==> src/rtl/chunked_add_seq_pkg.sv <==
// Shared types and elaboration helpers for the chunked wide adder/subtractor sequencer.
package chunked_add_seq_pkg;

    typedef enum logic [1:0] {
        IDLE = 2'd0,
        BUSY = 2'd1,
        DONE = 2'd2
    } state_t;

    function automatic bit width_ok(input int unsigned width, input int unsigned chunk);
        return (chunk != 0) && (width >= chunk) && ((width % chunk) == 0);
    endfunction

    function automatic int unsigned idx_width(input int unsigned num_chunks);
        return (num_chunks > 1) ? $clog2(num_chunks) : 1;
    endfunction

endpackage

==> src/rtl/chunked_add_seq_chunk.sv <==
// Combinational CHUNK-bit adder slice: {cout, sum} = a + b + cin.
module chunk_add_cin #(
    parameter int unsigned CHUNK = 32
) (
    input  logic [CHUNK-1:0] a_i,
    input  logic [CHUNK-1:0] b_i,
    input  logic             cin_i,
    output logic [CHUNK-1:0] sum_o,
    output logic             cout_o
);

    assign {cout_o, sum_o} = {1'b0, a_i} + {1'b0, b_i} + {{CHUNK{1'b0}}, cin_i};

endmodule

==> src/rtl/chunked_add_seq.sv <==
// Multi-cycle wide add/subtract: one CHUNK-bit slice reused LS chunk first, carry registered
// between chunks, valid/ready handshake on request and response.
module chunked_add_seq
    import chunked_add_seq_pkg::*;
#(
    parameter int unsigned WIDTH = 128,
    parameter int unsigned CHUNK = 32
) (
    input  logic             clk,
    input  logic             rst,
    input  logic             req_valid,
    output logic             req_ready,
    input  logic [WIDTH-1:0] req_a,
    input  logic [WIDTH-1:0] req_b,
    input  logic             req_cin,
    input  logic             req_sub,
    output logic             rsp_valid,
    input  logic             rsp_ready,
    output logic [WIDTH-1:0] rsp_sum,
    output logic             rsp_cout,
    output logic             busy
);

    localparam int unsigned NUM_CHUNKS = WIDTH / CHUNK;
    localparam int unsigned IDXW       = idx_width(NUM_CHUNKS);

    if (!width_ok(WIDTH, CHUNK)) begin : g_bad_width
        $error("chunked_add_seq: WIDTH must be a non-zero multiple of CHUNK");
    end

    state_t state_q, state_d;

    // Operands and result held as chunk arrays so idx_q selects a slice directly.
    logic [NUM_CHUNKS-1:0][CHUNK-1:0] a_q, b_q, sum_q;
    logic [IDXW-1:0]                  idx_q;
    logic                             carry_q;
    logic                             cout_q;

    logic             accept;
    logic             last;
    logic [CHUNK-1:0] slice_sum;
    logic             slice_cout;

    chunk_add_cin #(
        .CHUNK(CHUNK)
    ) u_slice (
        .a_i   (a_q[idx_q]),
        .b_i   (b_q[idx_q]),
        .cin_i (carry_q),
        .sum_o (slice_sum),
        .cout_o(slice_cout)
    );

    assign last = (idx_q == IDXW'(NUM_CHUNKS - 1));

    always_comb begin
        state_d   = state_q;
        req_ready = 1'b0;
        rsp_valid = 1'b0;
        busy      = 1'b0;
        accept    = 1'b0;
        unique case (state_q)
            IDLE: begin
                req_ready = 1'b1;
                if (req_valid) begin
                    accept  = 1'b1;
                    state_d = BUSY;
                end
            end
            BUSY: begin
                busy = 1'b1;
                if (last) state_d = DONE;
            end
            DONE: begin
                busy      = 1'b1;
                rsp_valid = 1'b1;
                if (rsp_ready) state_d = IDLE;
            end
            default: state_d = IDLE;
        endcase
    end

    always_ff @(posedge clk or negedge rst) begin
        if (!rst) state_q <= IDLE;
        else      state_q <= state_d;
    end

    always_ff @(posedge clk or negedge rst) begin
        if (!rst) begin
            a_q     <= '0;
            b_q     <= '0;
            sum_q   <= '0;
            idx_q   <= '0;
            carry_q <= 1'b0;
            cout_q  <= 1'b0;
        end else if (accept) begin
            a_q     <= req_a;
            b_q     <= req_sub ? ~req_b : req_b;
            carry_q <= req_sub ? 1'b1 : req_cin;
            idx_q   <= '0;
        end else if (state_q == BUSY) begin
            sum_q[idx_q] <= slice_sum;
            carry_q      <= slice_cout;
            if (last) begin
                cout_q <= slice_cout;
                idx_q  <= '0;
            end else begin
                idx_q <= idx_q + IDXW'(1);
            end
        end
    end

    assign rsp_sum  = sum_q;
    assign rsp_cout = cout_q;

endmodule

==> config.mk <==
export PLATFORM = asap7
export DESIGN_NAME = chunked_add_seq
export DESIGN_NICKNAME = d
export VERILOG_FILES = /design/src/rtl/chunked_add_seq_pkg.sv /design/src/rtl/chunked_add_seq_chunk.sv /design/src/rtl/chunked_add_seq.sv
export SDC_FILE = /design/constraint.sdc
export NUM_CORES = 1
export LEC_CHECK = 0
export ABC_AREA = 1
export BUFFER_PORTS_ARGS = -buffer_cell BUFx2_ASAP7_75t_R
export CORE_UTILIZATION = 45
export CORNER = TC
export DETAILED_ROUTE_END_ITERATION = 8
export PLACE_DENSITY = 0.67
export SLEW_MARGIN = 20
export SYNTH_ARGS = -nofsm -noshare
export SYNTH_HDL_FRONTEND = slang
export SYNTH_SLANG_ARGS = --single-unit
==> constraint.sdc <==
# times in ps, capacitances in fF
create_clock -name clk -period 750 [get_ports clk]
set_clock_uncertainty 10 [all_clocks]
set_input_delay 37.5 -clock clk [delete_from_list [all_inputs] [get_ports clk]]
set_output_delay 37.5 -clock clk [all_outputs]
set_load 2 [all_outputs]
Word level (Yosys, flattened, before mapping)
Index checks and enable logic that the tools add are counted.
Widths: inputs -> output; s select.
{"block": "totals", "ff_bits": 390, "out_inout_bits": 132, "word_cells": 59}
{"block": "classes", "n_addsub": 3, "n_lt_le_gt_ge": 2, "n_eq_ne": 6, "n_mux": 23, "bitwise_logic": 2, "reduce_logical": 7}
{"operator": "$bmux 32 s2", "n": 2}
{"operator": "$bwmux 128", "n": 1}
{"operator": "$mux 128", "n": 1}
{"operator": "$not 128->128", "n": 1}
{"operator": "$mux 32", "n": 3}
{"operator": "$demux 32 s2", "n": 1}
{"operator": "$add 32x32->33", "n": 1}
{"operator": "$add 33x1->33", "n": 1}
{"operator": "$mux 2", "n": 6}
{"operator": "$mux 1", "n": 8}
{"operator": "$ne 2x2->1 const B", "n": 3}
{"operator": "$pmux 2 s3", "n": 1}
{"operator": "$reduce_and 3->1", "n": 2}
{"operator": "$eq 2x2->1 const B", "n": 2}
{"operator": "$lt 2x3->1 const B", "n": 1}
{"operator": "$add 2x1->2 const B", "n": 1}
{"operator": "$eq 2x1->1 const B", "n": 1}
{"operator": "$ge 2x1->1 const B", "n": 1}
{"operator": "$logic_not 2->1", "n": 1}
{"operator": "$reduce_and 2->1", "n": 1}
{"operator": "$reduce_bool 2->1", "n": 1}
{"operator": "$reduce_or 2->1", "n": 1}
{"operator": "$logic_and 1x1->1", "n": 1}
{"operator": "$not 1->1", "n": 1}

Longest topological paths before layout
Gate-level depths: netlist of the first run.
{"block": "logic_depth", "word_depth": 6, "mapped_depth": 20, "ltp_nobuf": 18}

By module
From an unflattened synthesis of the first run, not the netlist that was laid out.
{"block": "unflattened", "cells_unflattened": 2616, "hier_area_um2": 359.339}
{"mod": "chunked_add_seq", "instances": 1, "cells_per_inst": 2178, "area_each_um2": 313.368}
{"mod": "chunk_add_cin", "instances": 1, "cells_per_inst": 438, "area_each_um2": 45.971}

Least setup slack after synthesis of the first run
Ideal clock, no wire load.
{"block": "synth_timing", "path_type": "flip-flop to flip-flop", "from": "reg idx_q[0]", "to": "reg sum_q, in the netlist rsp_sum[48]", "t_arrival_ps": 527.5, "t_required_ps": 721.1, "slack_ps": 193.6, "stages_incl_launch_ff": 21, "path_buffers": 2, "cell_sequence": "DFFASRHQNx1 INVx4 NOR2x2 BUFx12f BUFx3 INVx1 OAI22x1 AO221x1 FAx1 INVx1 FAx1 INVx1 OAI21x1 OAI21x1 NAND3x1 NAND2x1 NAND2x1 NAND2x1 XOR2x2 NAND2x1 OA21x2"}
{"block": "synth_via", "elab_chain_len": 5, "word_cells_on_any_way": 12}
{"item": "start, declared", "line": "chunked_add_seq.sv:35", "text": "logic [IDXW-1:0] idx_q;"}
{"item": "start signal, assigned", "line": "chunked_add_seq.sv:108", "text": "idx_q <= idx_q + IDXW'(1);"}
{"item": "$bmux 32 s2 (tied with other cells)", "line": "chunked_add_seq.sv:47", "text": ".a_i (a_q[idx_q]),"}
{"item": "$mux 32 (not written as such) (tied with other cells)", "line": "chunked_add_seq.sv:47"}
{"item": "$add 32x32->33 or $mux 32 (tied branches)", "line": "chunked_add_seq_chunk.sv:12, chunked_add_seq.sv:102"}
{"item": "$add 33x1->33 or $demux 32 s2 (tied branches)", "line": "chunked_add_seq_chunk.sv:12, chunked_add_seq.sv:102"}
{"item": "$bwmux 128 (*)", "line": "chunked_add_seq.sv:102", "text": "sum_q[idx_q] <= slice_sum;"}
{"item": "end signal, assigned by index", "line": "chunked_add_seq.sv:102"}
{"item": "end, declared", "line": "chunked_add_seq.sv:34", "text": "logic [NUM_CHUNKS-1:0][CHUNK-1:0] a_q, b_q, sum_q;"}
Mark *: on every way between the ends. The rest lies on a longest branch, timed or not. The select of a mux whose other input is x is not followed.
A chain may end at the register's enable or synchronous reset.

Final worst setup path of the first run
{"block": "layout_timing", "from": "reg idx_q[0]", "to": "reg sum_q, in the netlist rsp_sum[23]"}
The elaborated chain is that of the path after synthesis.

==> results of run 1 <==
## layout make-up
class                   instances  area [um2]
tie cells                     390        17.1
inverters                     402        17.7
fillers                      3733         302
repair buffers               1115        84.7
clock buffers                  37        9.10
multi-input cells            1533         162
flip-flops and latches        390         148
well taps                     253        7.38
## per-layer routing
layer  GRT usage  vias up  wire length (um)
M6             0        0                 0
M5        0.0238        0               278
M3         0.248     1852              4300
M7             0        -                 0
M4        0.0258      228              1060
M2         0.311    14900              3380
M1             -    10000                 -
## metrics by stage
step,utilization,cells
final,0.596,4120
after global routing,0.596,4120
after CTS,0.592,4108
after detailed placement,0.513,3386
after global placement,0.513,3384
after floorplan,-,2844
## placed cells by master (no fill, tap or decap), types with 85 or more instances in the layout
master and instances:
NAND2x1 164, AO21x1 303, OAI21x1 103, TIEHIx1 390, NOR2x1 458, AOI22x1 85, DFFASRHQNx1 390, BUFx2 1083
XOR2x2 162, INVx1 394, AOI21x1 120
## logic make-up (layout without fill, tap and decap cells)
logic type	after synthesis	in the layout	share of synthesized area
other	1	390	0.000129
adders and majority gates	3	3	0.00159
buffers and inverters	531	1554	0.0866
AOI/OAI and AO/OA	661	661	0.207
DFF	390	390	0.436
and+or+nand+nor	681	681	0.180
xor gates and xnor gates	188	188	0.0890
## flip-flops by register name (all words and copies together) (netlist names)
| register | count |
|---|---|
| b_q | 128 |
| state_q | 2 |
| carry_q | 1 |
| rsp_cout | 1 |
| idx_q | 2 |
| a_q | 128 |
| rsp_sum | 128 |
## worst max-delay path, delay by kind of cell (launching register included)
family                 cells  cell delay, ps
AO/OA/AOI/OAI              5             107
XOR/XNOR                   2              87
buffers and inverters      4             150
AND/OR/NAND/NOR            3              95
flip-flops                 1              95
## worst paths after layout
check | to | slack, ps | cells after the start
worst max-delay path | rsp_sum[23] | 139 | 14
worst min-delay path | a_q[108] | 4 | 5
worst max register to register | rsp_sum[23] | 139 | 14
worst min register to register | rsp_sum[107] | 60 | 2
max in group asynchronous | rsp_sum[59] | 596 | 6
min in group asynchronous | a_q[60] | 14 | 6
## repair_timing
action                                 CTS  global route
hold buffers                           685             4
endpoints found under the hold margin  323             6
setup buffers                            0             0
==> impl_metrics.prom, run 1 <==
# TYPE chip_impl_metric gauge
chip_impl_info{name="run_status",value="finished, violations left"} 1
chip_impl_info{name="failed_checks",value="slew limit"} 1
chip_impl_metric{name="floorplan.rows",unit=""} 101
chip_impl_metric{name="synth.yosys.seq_area_share",unit=""} 0.436
chip_impl_metric{name="vias_in_the_first_global_route",unit=""} 25100
chip_impl_metric{name="gr-total-overflow",unit=""} 0
chip_impl_info{name="critPathLaunch",value="idx_q[0]"} 1
chip_impl_metric{name="fmax",unit="MHz"} 1640
chip_impl_metric{name="globalRouteTotalUtil",unit=""} 0.124
chip_impl_metric{name="antenna_violating_nets_left",unit=""} 0
chip_impl_info{name="cts_root_buffer",value="BUFx8"} 1
chip_impl_metric{name="routed-via-count",unit=""} 27000
chip_impl_info{name="crit_slowest_cell",value="DFFASRHQNx1"} 1
chip_impl_metric{name="detailedRoute.firstPassIterationCount",unit=""} 4
chip_impl_metric{name="timing.final.setup_violations",unit=""} 0
chip_impl_metric{name="die_width",unit="um"} 29.5
chip_impl_metric{name="die_span_in_y",unit="um"} 29.5
chip_impl_metric{name="antenna_diodes",unit=""} 0
chip_impl_metric{name="critical_path.max_stage_delay",unit="ps"} 95
chip_impl_info{name="hold_class",value="input pin to flip-flop"} 1
chip_impl_metric{name="post_synth_inst_count",unit=""} 2455
chip_impl_metric{name="cp_data_required_time",unit="ps"} 804
chip_impl_metric{name="worst_slack",unit="ps"} 139
chip_impl_info{name="crit_path_end_kind",value="flip-flop"} 1
chip_impl_metric{name="route.detailed.vias_per_inst",unit=""} 6.55
chip_impl_metric{name="fraction_of_layout_instances_using_a_drive_strength_above_1",unit=""} 0.370
chip_impl_metric{name="worst_skew_pair.late_latency",unit="ps"} 97
chip_impl_metric{name="drv.max_cap_violation_count",unit=""} 0
chip_impl_metric{name="io_buffers",unit=""} 393
chip_impl_info{name="critical_path_class",value="flip-flop to flip-flop"} 1
chip_impl_metric{name="die-area",unit="um2"} 868
chip_impl_info{name="hold_path_startpoint",value="req_a[108]"} 1
chip_impl_metric{name="place_hpwl",unit="um"} 6310
chip_impl_metric{name="hold_slack",unit="ps"} 3.52
chip_impl_info{name="cell_types_occupying_the_most_area_after_synthesis",value="DFFASRHQNx1 (44%), NOR2x1 (12%), AO21x1 (7.8%)"} 1
chip_impl_metric{name="dp_slack",unit="ps"} 148
chip_impl_metric{name="synth_area",unit="um2"} 339
chip_impl_metric{name="slew_viol_final",unit=""} 81
chip_impl_metric{name="worst_setup_hold_path_clk_slew",unit="ps"} 18
chip_impl_metric{name="placed_area",unit="um2"} 384
chip_impl_metric{name="wl",unit="um"} 9020
chip_impl_info{name="critical_path.cell_chain",value="BUFx3 -> NOR2x2 -> BUFx6f -> AOI22x1 -> NAND2x1 -> XNOR2x2 -> NOR2x2 -> AOI21x1 -> INVx1 -> AOI21x1 -> INVx1 -> AOI21x1 -> XOR2x2 -> AOI21x1"} 1
chip_impl_metric{name="grt_first_pass_wirelength",unit="um"} 13700
chip_impl_info{name="netlist_top_cells_count",value="NOR2x1 (458), INVx1 (394), DFFASRHQNx1 (390), AO21x1 (303), NAND2x1 (164)"} 1
chip_impl_metric{name="clk_path_buf_depth",unit=""} 3
chip_impl_info{name="grt_setup_unrepaired",value="false"} 1
chip_impl_metric{name="drtIter0Drc",unit=""} 486
chip_impl_metric{name="worst-endpoint-arrival",unit="ps"} 666
chip_impl_info{name="synth_ff_type",value="DFFASRHQNx1"} 1
chip_impl_metric{name="slew_headroom",unit=""} -0.149
chip_impl_metric{name="cts_buffers",unit=""} 22
chip_impl_metric{name="routed_wire_length_per_instance",unit="um"} 2.19
chip_impl_metric{name="tns",unit="ps"} 0
chip_impl_metric{name="post-route-period-util",unit=""} 0.815
chip_impl_metric{name="synth_area_per_cell",unit="um2"} 0.138
chip_impl_metric{name="flow.area_growth_from_synthesis",unit="%"} 31.4
chip_impl_metric{name="worst-path-max-fanout",unit=""} 38
chip_impl_metric{name="hold_viol_final",unit=""} 0
chip_impl_metric{name="layout.nets",unit=""} 4118
chip_impl_metric{name="synth.yosys.warnings",unit=""} 1
chip_impl_metric{name="largest_net_degree_at_the_start_of_global_routing",unit=""} 136
chip_impl_info{name="synth.most_common_cell",value="NOR2x1"} 1
chip_impl_metric{name="min_period",unit="ps"} 611
chip_impl_info{name="setup.worst_path.start_class",value="flip-flop"} 1
chip_impl_info{name="regToRegStartpoint",value="idx_q[0]"} 1
chip_impl_metric{name="final_cell_area",unit="um2"} 446
chip_impl_info{name="tritoncts",value="built"} 1
chip_impl_metric{name="ys_types",unit=""} 36
chip_impl_metric{name="placeableCoreArea",unit="um2"} 748
chip_impl_metric{name="synth_top_area_share",unit=""} 0.436
chip_impl_metric{name="place_congestion",unit=""} 0.601
chip_impl_metric{name="initial_utilization",unit=""} 0.454
chip_impl_info{name="library_cell_occupying_the_most_area_in_the_post_synthesis_netlist",value="DFFASRHQNx1"} 1
chip_impl_metric{name="cts_htree_levels",unit=""} 1
chip_impl_metric{name="num_io_pins",unit=""} 394
chip_impl_metric{name="postSynth.asyncResetShare",unit=""} 1.00
chip_impl_metric{name="cts.sinks",unit=""} 390
chip_impl_info{name="cell_seen_most_often_among_critical_path_stages",value="AOI21x1"} 1
chip_impl_metric{name="postSynthRegisterBits",unit=""} 390
chip_impl_metric{name="tightest_slew",unit="ps"} 368
chip_impl_metric{name="drc",unit=""} 0
Power of run 1 is not shown: default switching activity piles up to over one toggle a cycle in this logic, so the estimate is an artifact.
==> run 2: changes to the inputs <==
PLACE_DENSITY = 0.69   (was 0.67)
clock period = 519 ps   (was 750 ps; I/O delays follow)
==> impl_metrics.prom, run 2 (same netlist as run 1, synthesis figures left out) <==
# TYPE chip_impl_metric gauge
chip_impl_info{name="hold_class",value="input pin to flip-flop"} 1
chip_impl_info{name="most_common_cell_after_layout_fill_and_taps_aside",value="BUFx2"} 1
chip_impl_metric{name="slew_headroom",unit=""} 0.174
chip_impl_info{name="cts_root_buffer",value="BUFx8"} 1
chip_impl_metric{name="worst_skew_pair.late_latency",unit="ps"} 98
chip_impl_metric{name="floorplan.rows",unit=""} 101
chip_impl_metric{name="largest_net_degree_at_the_start_of_global_routing",unit=""} 130
chip_impl_metric{name="die-area",unit="um2"} 868
chip_impl_metric{name="cell_count_after_placement",unit=""} 3464
chip_impl_metric{name="post-route-period-util",unit=""} 1.01
chip_impl_metric{name="grt_first_pass_wirelength",unit="um"} 13700
chip_impl_info{name="tritoncts",value="built"} 1
chip_impl_metric{name="placeableCoreArea",unit="um2"} 748
chip_impl_info{name="setup.worst_path.start_class",value="flip-flop"} 1
chip_impl_info{name="crit_slowest_cell",value="DFFASRHQNx1"} 1
chip_impl_info{name="run_status",value="finished, violations left"} 1
chip_impl_metric{name="io_buffers",unit=""} 393
chip_impl_metric{name="critical_path.max_stage_delay",unit="ps"} 65
chip_impl_metric{name="drv.max_cap_violation_count",unit=""} 0
chip_impl_info{name="critical-path-top-delay-family",value="simple AND/OR/NAND/NOR gates"} 1
chip_impl_metric{name="worst_setup_hold_path_clk_slew",unit="ps"} 21
chip_impl_metric{name="route.detailed.vias_per_inst",unit=""} 6.52
chip_impl_metric{name="routed_wire_length_per_instance",unit="um"} 2.21
chip_impl_metric{name="fmax",unit="MHz"} 1910
chip_impl_metric{name="slew_viol_final",unit=""} 0
chip_impl_info{name="failed_checks",value="setup timing"} 1
chip_impl_metric{name="gr-total-overflow",unit=""} 0
chip_impl_metric{name="drtIter0Drc",unit=""} 769
chip_impl_metric{name="worst_slack",unit="ps"} -5.52
chip_impl_metric{name="clk_path_buf_depth",unit=""} 3
chip_impl_metric{name="vias_in_the_first_global_route",unit=""} 25700
chip_impl_metric{name="routed-via-count",unit=""} 28900
chip_impl_info{name="critical_path.cell_chain",value="BUFx6f -> BUFx12f -> NOR2x2 -> BUFx8 -> AOI22x1 -> NAND2x1 -> NOR2x1 -> INVx1 -> NAND2x2 -> NOR2x2 -> NAND2x1 -> OAI21x1 -> NOR2x1 -> OAI21x1 -> AOI21x1 -> OAI21x1 -> NAND2x1"} 1
chip_impl_info{name="hold_path_startpoint",value="req_a[97]"} 1
chip_impl_metric{name="stdcell_count",unit=""} 4424
chip_impl_metric{name="detailedRoute.firstPassIterationCount",unit=""} 4
chip_impl_metric{name="tightest_slew",unit="ps"} 264
chip_impl_metric{name="holdPathStages",unit=""} 6
chip_impl_metric{name="antenna_diodes",unit=""} 0
chip_impl_info{name="grt_setup_unrepaired",value="true"} 1
chip_impl_metric{name="flow.area_growth_from_synthesis",unit="%"} 38.2
chip_impl_metric{name="worst-path-max-fanout",unit=""} 35
chip_impl_metric{name="die_width",unit="um"} 29.5
chip_impl_metric{name="cp_data_required_time",unit="ps"} 584
chip_impl_metric{name="dp_slack",unit="ps"} -2.40
chip_impl_metric{name="timing.final.setup_violations",unit=""} 7
chip_impl_metric{name="globalRouteTotalUtil",unit=""} 0.123
chip_impl_info{name="layout.cells.most_common_list",value="BUFx2 (1299), NOR2x1 (456), INVx1 (391)"} 1
chip_impl_metric{name="layout.nets",unit=""} 4421
chip_impl_metric{name="critical_path.n_buffers_inverters",unit=""} 4
chip_impl_metric{name="ff2ff_path_depth",unit=""} 17
chip_impl_metric{name="placed_area",unit="um2"} 391
chip_impl_info{name="whs_endpoint",value="a_q[97]"} 1
chip_impl_metric{name="num_io_pins",unit=""} 394
chip_impl_info{name="critical_path_class",value="flip-flop to flip-flop"} 1
chip_impl_metric{name="hold_viol_final",unit=""} 0
chip_impl_metric{name="cts.sinks",unit=""} 390
chip_impl_metric{name="place_congestion",unit=""} 0.584
chip_impl_metric{name="fill_cells",unit=""} 3462
chip_impl_metric{name="antenna_violating_nets_left",unit=""} 0
chip_impl_metric{name="initial_utilization",unit=""} 0.454
chip_impl_metric{name="final_cell_area",unit="um2"} 469
chip_impl_metric{name="place_hpwl",unit="um"} 6290
chip_impl_metric{name="regToRegSetupSlack",unit="ps"} -6
chip_impl_metric{name="worst-endpoint-arrival",unit="ps"} 589
chip_impl_metric{name="min_period",unit="ps"} 525
chip_impl_info{name="crit-reg2reg-capture",value="rsp_sum[29]"} 1
chip_impl_metric{name="cts_buffers",unit=""} 23
chip_impl_metric{name="wl",unit="um"} 9770
chip_impl_metric{name="cts_htree_levels",unit=""} 1
chip_impl_info{name="regToRegStartpoint",value="idx_q[0]"} 1
chip_impl_metric{name="drc",unit=""} 0
chip_impl_metric{name="fraction_of_layout_instances_using_a_drive_strength_above_1",unit=""} 0.418
chip_impl_metric{name="die_span_in_y",unit="um"} 29.5
chip_impl_info{name="crit_path_end_kind",value="flip-flop"} 1
==> run 2: final cells by class <==
cell class	count	area, um2	area share
Clock buffer	28	7.74	0.0165
Clock inverter	11	1.34	0.00286
Inverter	402	17.8	0.0380
Multi-Input combinational cell	1533	162	0.346
Sequential cell	390	148	0.315
Tap cell	253	7.38	0.0157
Tie cell	390	17.1	0.0364
Timing Repair Buffer	1417	107	0.229
==> run 2: worst max path at each step <==
stage             start  slack, ps  depth (start not counted)           end
2_1_floorplan  idx_q[0]        -15                         19   rsp_sum[16]
3_3_place_gp   idx_q[0]          2                         14  rsp_sum[121]
3_5_place_dp   idx_q[0]         -2                         15   rsp_sum[16]
4_1_cts        idx_q[1]        0.8                         12   rsp_sum[15]
5_1_grt        idx_q[0]        -16                         17   rsp_sum[29]
6_report       idx_q[0]         -6                         17   rsp_sum[29]
==> run 2: metrics by stage <==
| stage | hold slack [ps] | utilization | setup TNS (ps) |
|---|---|---|---|
| after floorplan | -5.21 | - | -109 |
| after global placement | 39.3 | 0.523 | 0 |
| after detailed placement | 38.9 | 0.523 | -3.90 |
| after CTS | -37.8 | 0.604 | 0 |
| after global routing | -0.851 | 0.627 | -393 |
| final | 3.95 | 0.627 | -12.1 |
==> run 2: metal layers <==
metal	wire length, um	vias to the layer above	global-route usage
M1	-	10600	-
M2	3300	15600	0.302
M3	4870	2362	0.249
M4	1270	285	0.0284
M5	325	0	0.0214
M6	0	0	0
M7	0	-	0
==> run 2: repair_timing <==
action | CTS | global route
cloned | 0 | 0
hold buffers | 704 | 204
hold endpoints to repair | 342 | 171
setup endpoints to repair | 2 | 82
setup buffers | 2 | 10
pin swaps | 0 | 28
==> run 2: worst register-to-register path: stages (launching register included) <==
cell         delay (ps)
DFFASRHQNx1          65
BUFx6f               25
BUFx12f              20
NOR2x2               21
BUFx8                34
AOI22x1              83
NAND2x1              21
NOR2x1               18
INVx1                17
NAND2x2              22
NOR2x2               20
NAND2x1              27
OAI21x1              22
NOR2x1               18
OAI21x1              14
AOI21x1              31
OAI21x1              17
NAND2x1              17
Power of run 2 is left out for the same reason.
==> run 3: changes to the inputs <==
PLACE_DENSITY = 0.67   (was 0.69)
clock period = 540 ps   (was 519 ps; I/O delays follow)
==> impl_metrics.prom, run 3 (same netlist as run 1, synthesis figures left out) <==
# TYPE chip_impl_metric gauge
chip_impl_metric{name="largest_net_degree_at_the_start_of_global_routing",unit=""} 164
chip_impl_metric{name="flow.area_growth_from_synthesis",unit="%"} 37.8
chip_impl_metric{name="die_width",unit="um"} 29.5
chip_impl_metric{name="regToRegSetupSlack",unit="ps"} 18
chip_impl_metric{name="fraction_of_layout_instances_using_a_drive_strength_above_1",unit=""} 0.415
chip_impl_metric{name="drtIter0Drc",unit=""} 679
chip_impl_metric{name="worst-endpoint-arrival",unit="ps"} 583
chip_impl_metric{name="worst-path-max-fanout",unit=""} 46
chip_impl_metric{name="min_period",unit="ps"} 522
chip_impl_info{name="run_status",value="finished clean"} 1
chip_impl_metric{name="routed_wire_length_per_instance",unit="um"} 2.15
chip_impl_info{name="hold_class",value="input pin to flip-flop"} 1
chip_impl_info{name="cts_root_buffer",value="BUFx8"} 1
chip_impl_metric{name="antenna_diodes",unit=""} 0
chip_impl_metric{name="layout.nets",unit=""} 4409
chip_impl_metric{name="clk_path_buf_depth",unit=""} 3
chip_impl_info{name="hold_path_startpoint",value="req_cin"} 1
chip_impl_metric{name="route.detailed.vias_per_inst",unit=""} 6.41
chip_impl_metric{name="vias_in_the_first_global_route",unit=""} 25200
chip_impl_metric{name="die_span_in_y",unit="um"} 29.5
chip_impl_metric{name="tightest_slew",unit="ps"} 270
chip_impl_info{name="most_common_cell_after_layout_fill_and_taps_aside",value="BUFx2"} 1
chip_impl_metric{name="io_buffers",unit=""} 393
chip_impl_metric{name="num_io_pins",unit=""} 394
chip_impl_metric{name="cts.sinks",unit=""} 390
chip_impl_info{name="regToRegStartpoint",value="idx_q[0]"} 1
chip_impl_metric{name="initial_utilization",unit=""} 0.454
chip_impl_info{name="critical_path_class",value="flip-flop to flip-flop"} 1
chip_impl_metric{name="place_congestion",unit=""} 0.592
chip_impl_metric{name="worst_setup_hold_path_clk_slew",unit="ps"} 17
chip_impl_info{name="setup.worst_path.start_class",value="flip-flop"} 1
chip_impl_metric{name="gr-total-overflow",unit=""} 0
chip_impl_metric{name="drc",unit=""} 0
chip_impl_metric{name="fmax",unit="MHz"} 1920
chip_impl_metric{name="die-area",unit="um2"} 868
chip_impl_metric{name="cts_buffers",unit=""} 23
chip_impl_metric{name="worst_skew_pair.late_latency",unit="ps"} 99
chip_impl_metric{name="hold_slack",unit="ps"} 5.12
chip_impl_metric{name="post-route-period-util",unit=""} 0.966
chip_impl_info{name="crit_path_end_kind",value="flip-flop"} 1
chip_impl_metric{name="floorplan.rows",unit=""} 101
chip_impl_metric{name="slew_headroom",unit=""} 0.157
chip_impl_metric{name="holdPathStages",unit=""} 6
chip_impl_metric{name="ff2ff_path_depth",unit=""} 15
chip_impl_info{name="grt_setup_unrepaired",value="false"} 1
chip_impl_metric{name="hold_viol_final",unit=""} 0
chip_impl_info{name="whs_endpoint",value="carry_q"} 1
chip_impl_metric{name="detailedRoute.firstPassIterationCount",unit=""} 5
chip_impl_metric{name="place_hpwl",unit="um"} 6210
chip_impl_info{name="layout.cells.most_common_list",value="BUFx2 (1299), NOR2x1 (458), INVx1 (392)"} 1
chip_impl_metric{name="placeableCoreArea",unit="um2"} 748
chip_impl_metric{name="cp_data_required_time",unit="ps"} 602
chip_impl_metric{name="globalRouteTotalUtil",unit=""} 0.121
chip_impl_metric{name="slew_viol_final",unit=""} 0
chip_impl_info{name="crit-reg2reg-capture",value="rsp_sum[29]"} 1
chip_impl_metric{name="antenna_violating_nets_left",unit=""} 0
chip_impl_metric{name="cts_htree_levels",unit=""} 1
chip_impl_metric{name="drv.max_cap_violation_count",unit=""} 0
chip_impl_metric{name="fill_cells",unit=""} 3687
chip_impl_metric{name="wl",unit="um"} 9470
chip_impl_metric{name="routed-via-count",unit=""} 28300
chip_impl_info{name="tritoncts",value="built"} 1
chip_impl_metric{name="grt_first_pass_wirelength",unit="um"} 13500
chip_impl_metric{name="timing.final.setup_violations",unit=""} 0
## run 3: changes by cell type in the layout (fill, tap and decap cells not counted), sizes merged
cell,delta
INV,-4
CKINVDC,+2
BUF,-10
## run 3: worst max path at each step
stage / startpoint / to / slack [ps] / cells past startpoint
after floorplan: idx_q[0] / rsp_sum[80] / -0.8 / 20
after global placement: idx_q[1] / rsp_sum[24] / 24 / 18
after detailed placement: idx_q[1] / rsp_sum[56] / 13 / 18
after CTS: idx_q[1] / rsp_sum[24] / 11 / 18
after global routing: idx_q[0] / rsp_sum[24] / 3 / 20
final: idx_q[0] / rsp_sum[29] / 18 / 15
## run 3: routing by layer
metal	GRT usage	up-vias	wire length [um]
M1	-	10600	-
M2	0.302	15300	3310
M3	0.245	2057	4700
M4	0.0264	292	1130
M5	0.0211	0	335
M6	0	0	0
M7	0	-	0
## run 3: layout make-up
class                   count  area (um2)  area share
flip-flops and latches    390         148       0.316
inverters                 402        17.8      0.0381
multi-input cells        1533         162       0.347
well taps                 253        7.38      0.0158
clock buffers              30        8.05      0.0172
tie cells                 390        17.1      0.0365
clock inverters             9        1.49     0.00318
repair buffers           1405         106       0.227
## run 3: what timing repair did
item / 4_1_cts / 5_1_grt
hold endpoints to repair: 368 / 154
setup endpoints to repair: 0 / 24
setup buffers: 0 / 1
hold buffers: 704 / 203
## run 3: critical path, cell delays in order (launching register included)
cell and delay (ps):
DFFASRHQNx1 66, BUFx6f 30, INVx4 11, NOR2x2 16, BUFx6f 46, AOI22x1 41
NAND2x1 27, XNOR2x2 48, NOR2x2 20, NAND2x1 29, OAI21x1 22, NOR2x1 19
OAI21x1 15, AOI21x1 32, OAI21x1 16, NAND2x1 17
## run 3: through the flow
stage	worst slack (ps)	setup TNS [ps]	cells	area, um2	utilization
finish	18.3	0	4412	468	0.625
global route	2.65	0	4412	468	0.625
CTS	11.2	0	4208	453	0.605
detailed placement	12.9	0	3465	392	0.524
global placement	23.5	0	3465	392	0.524
floorplan	-0.847	-0.847	2844	357	-
Power of run 3 is left out for the same reason.
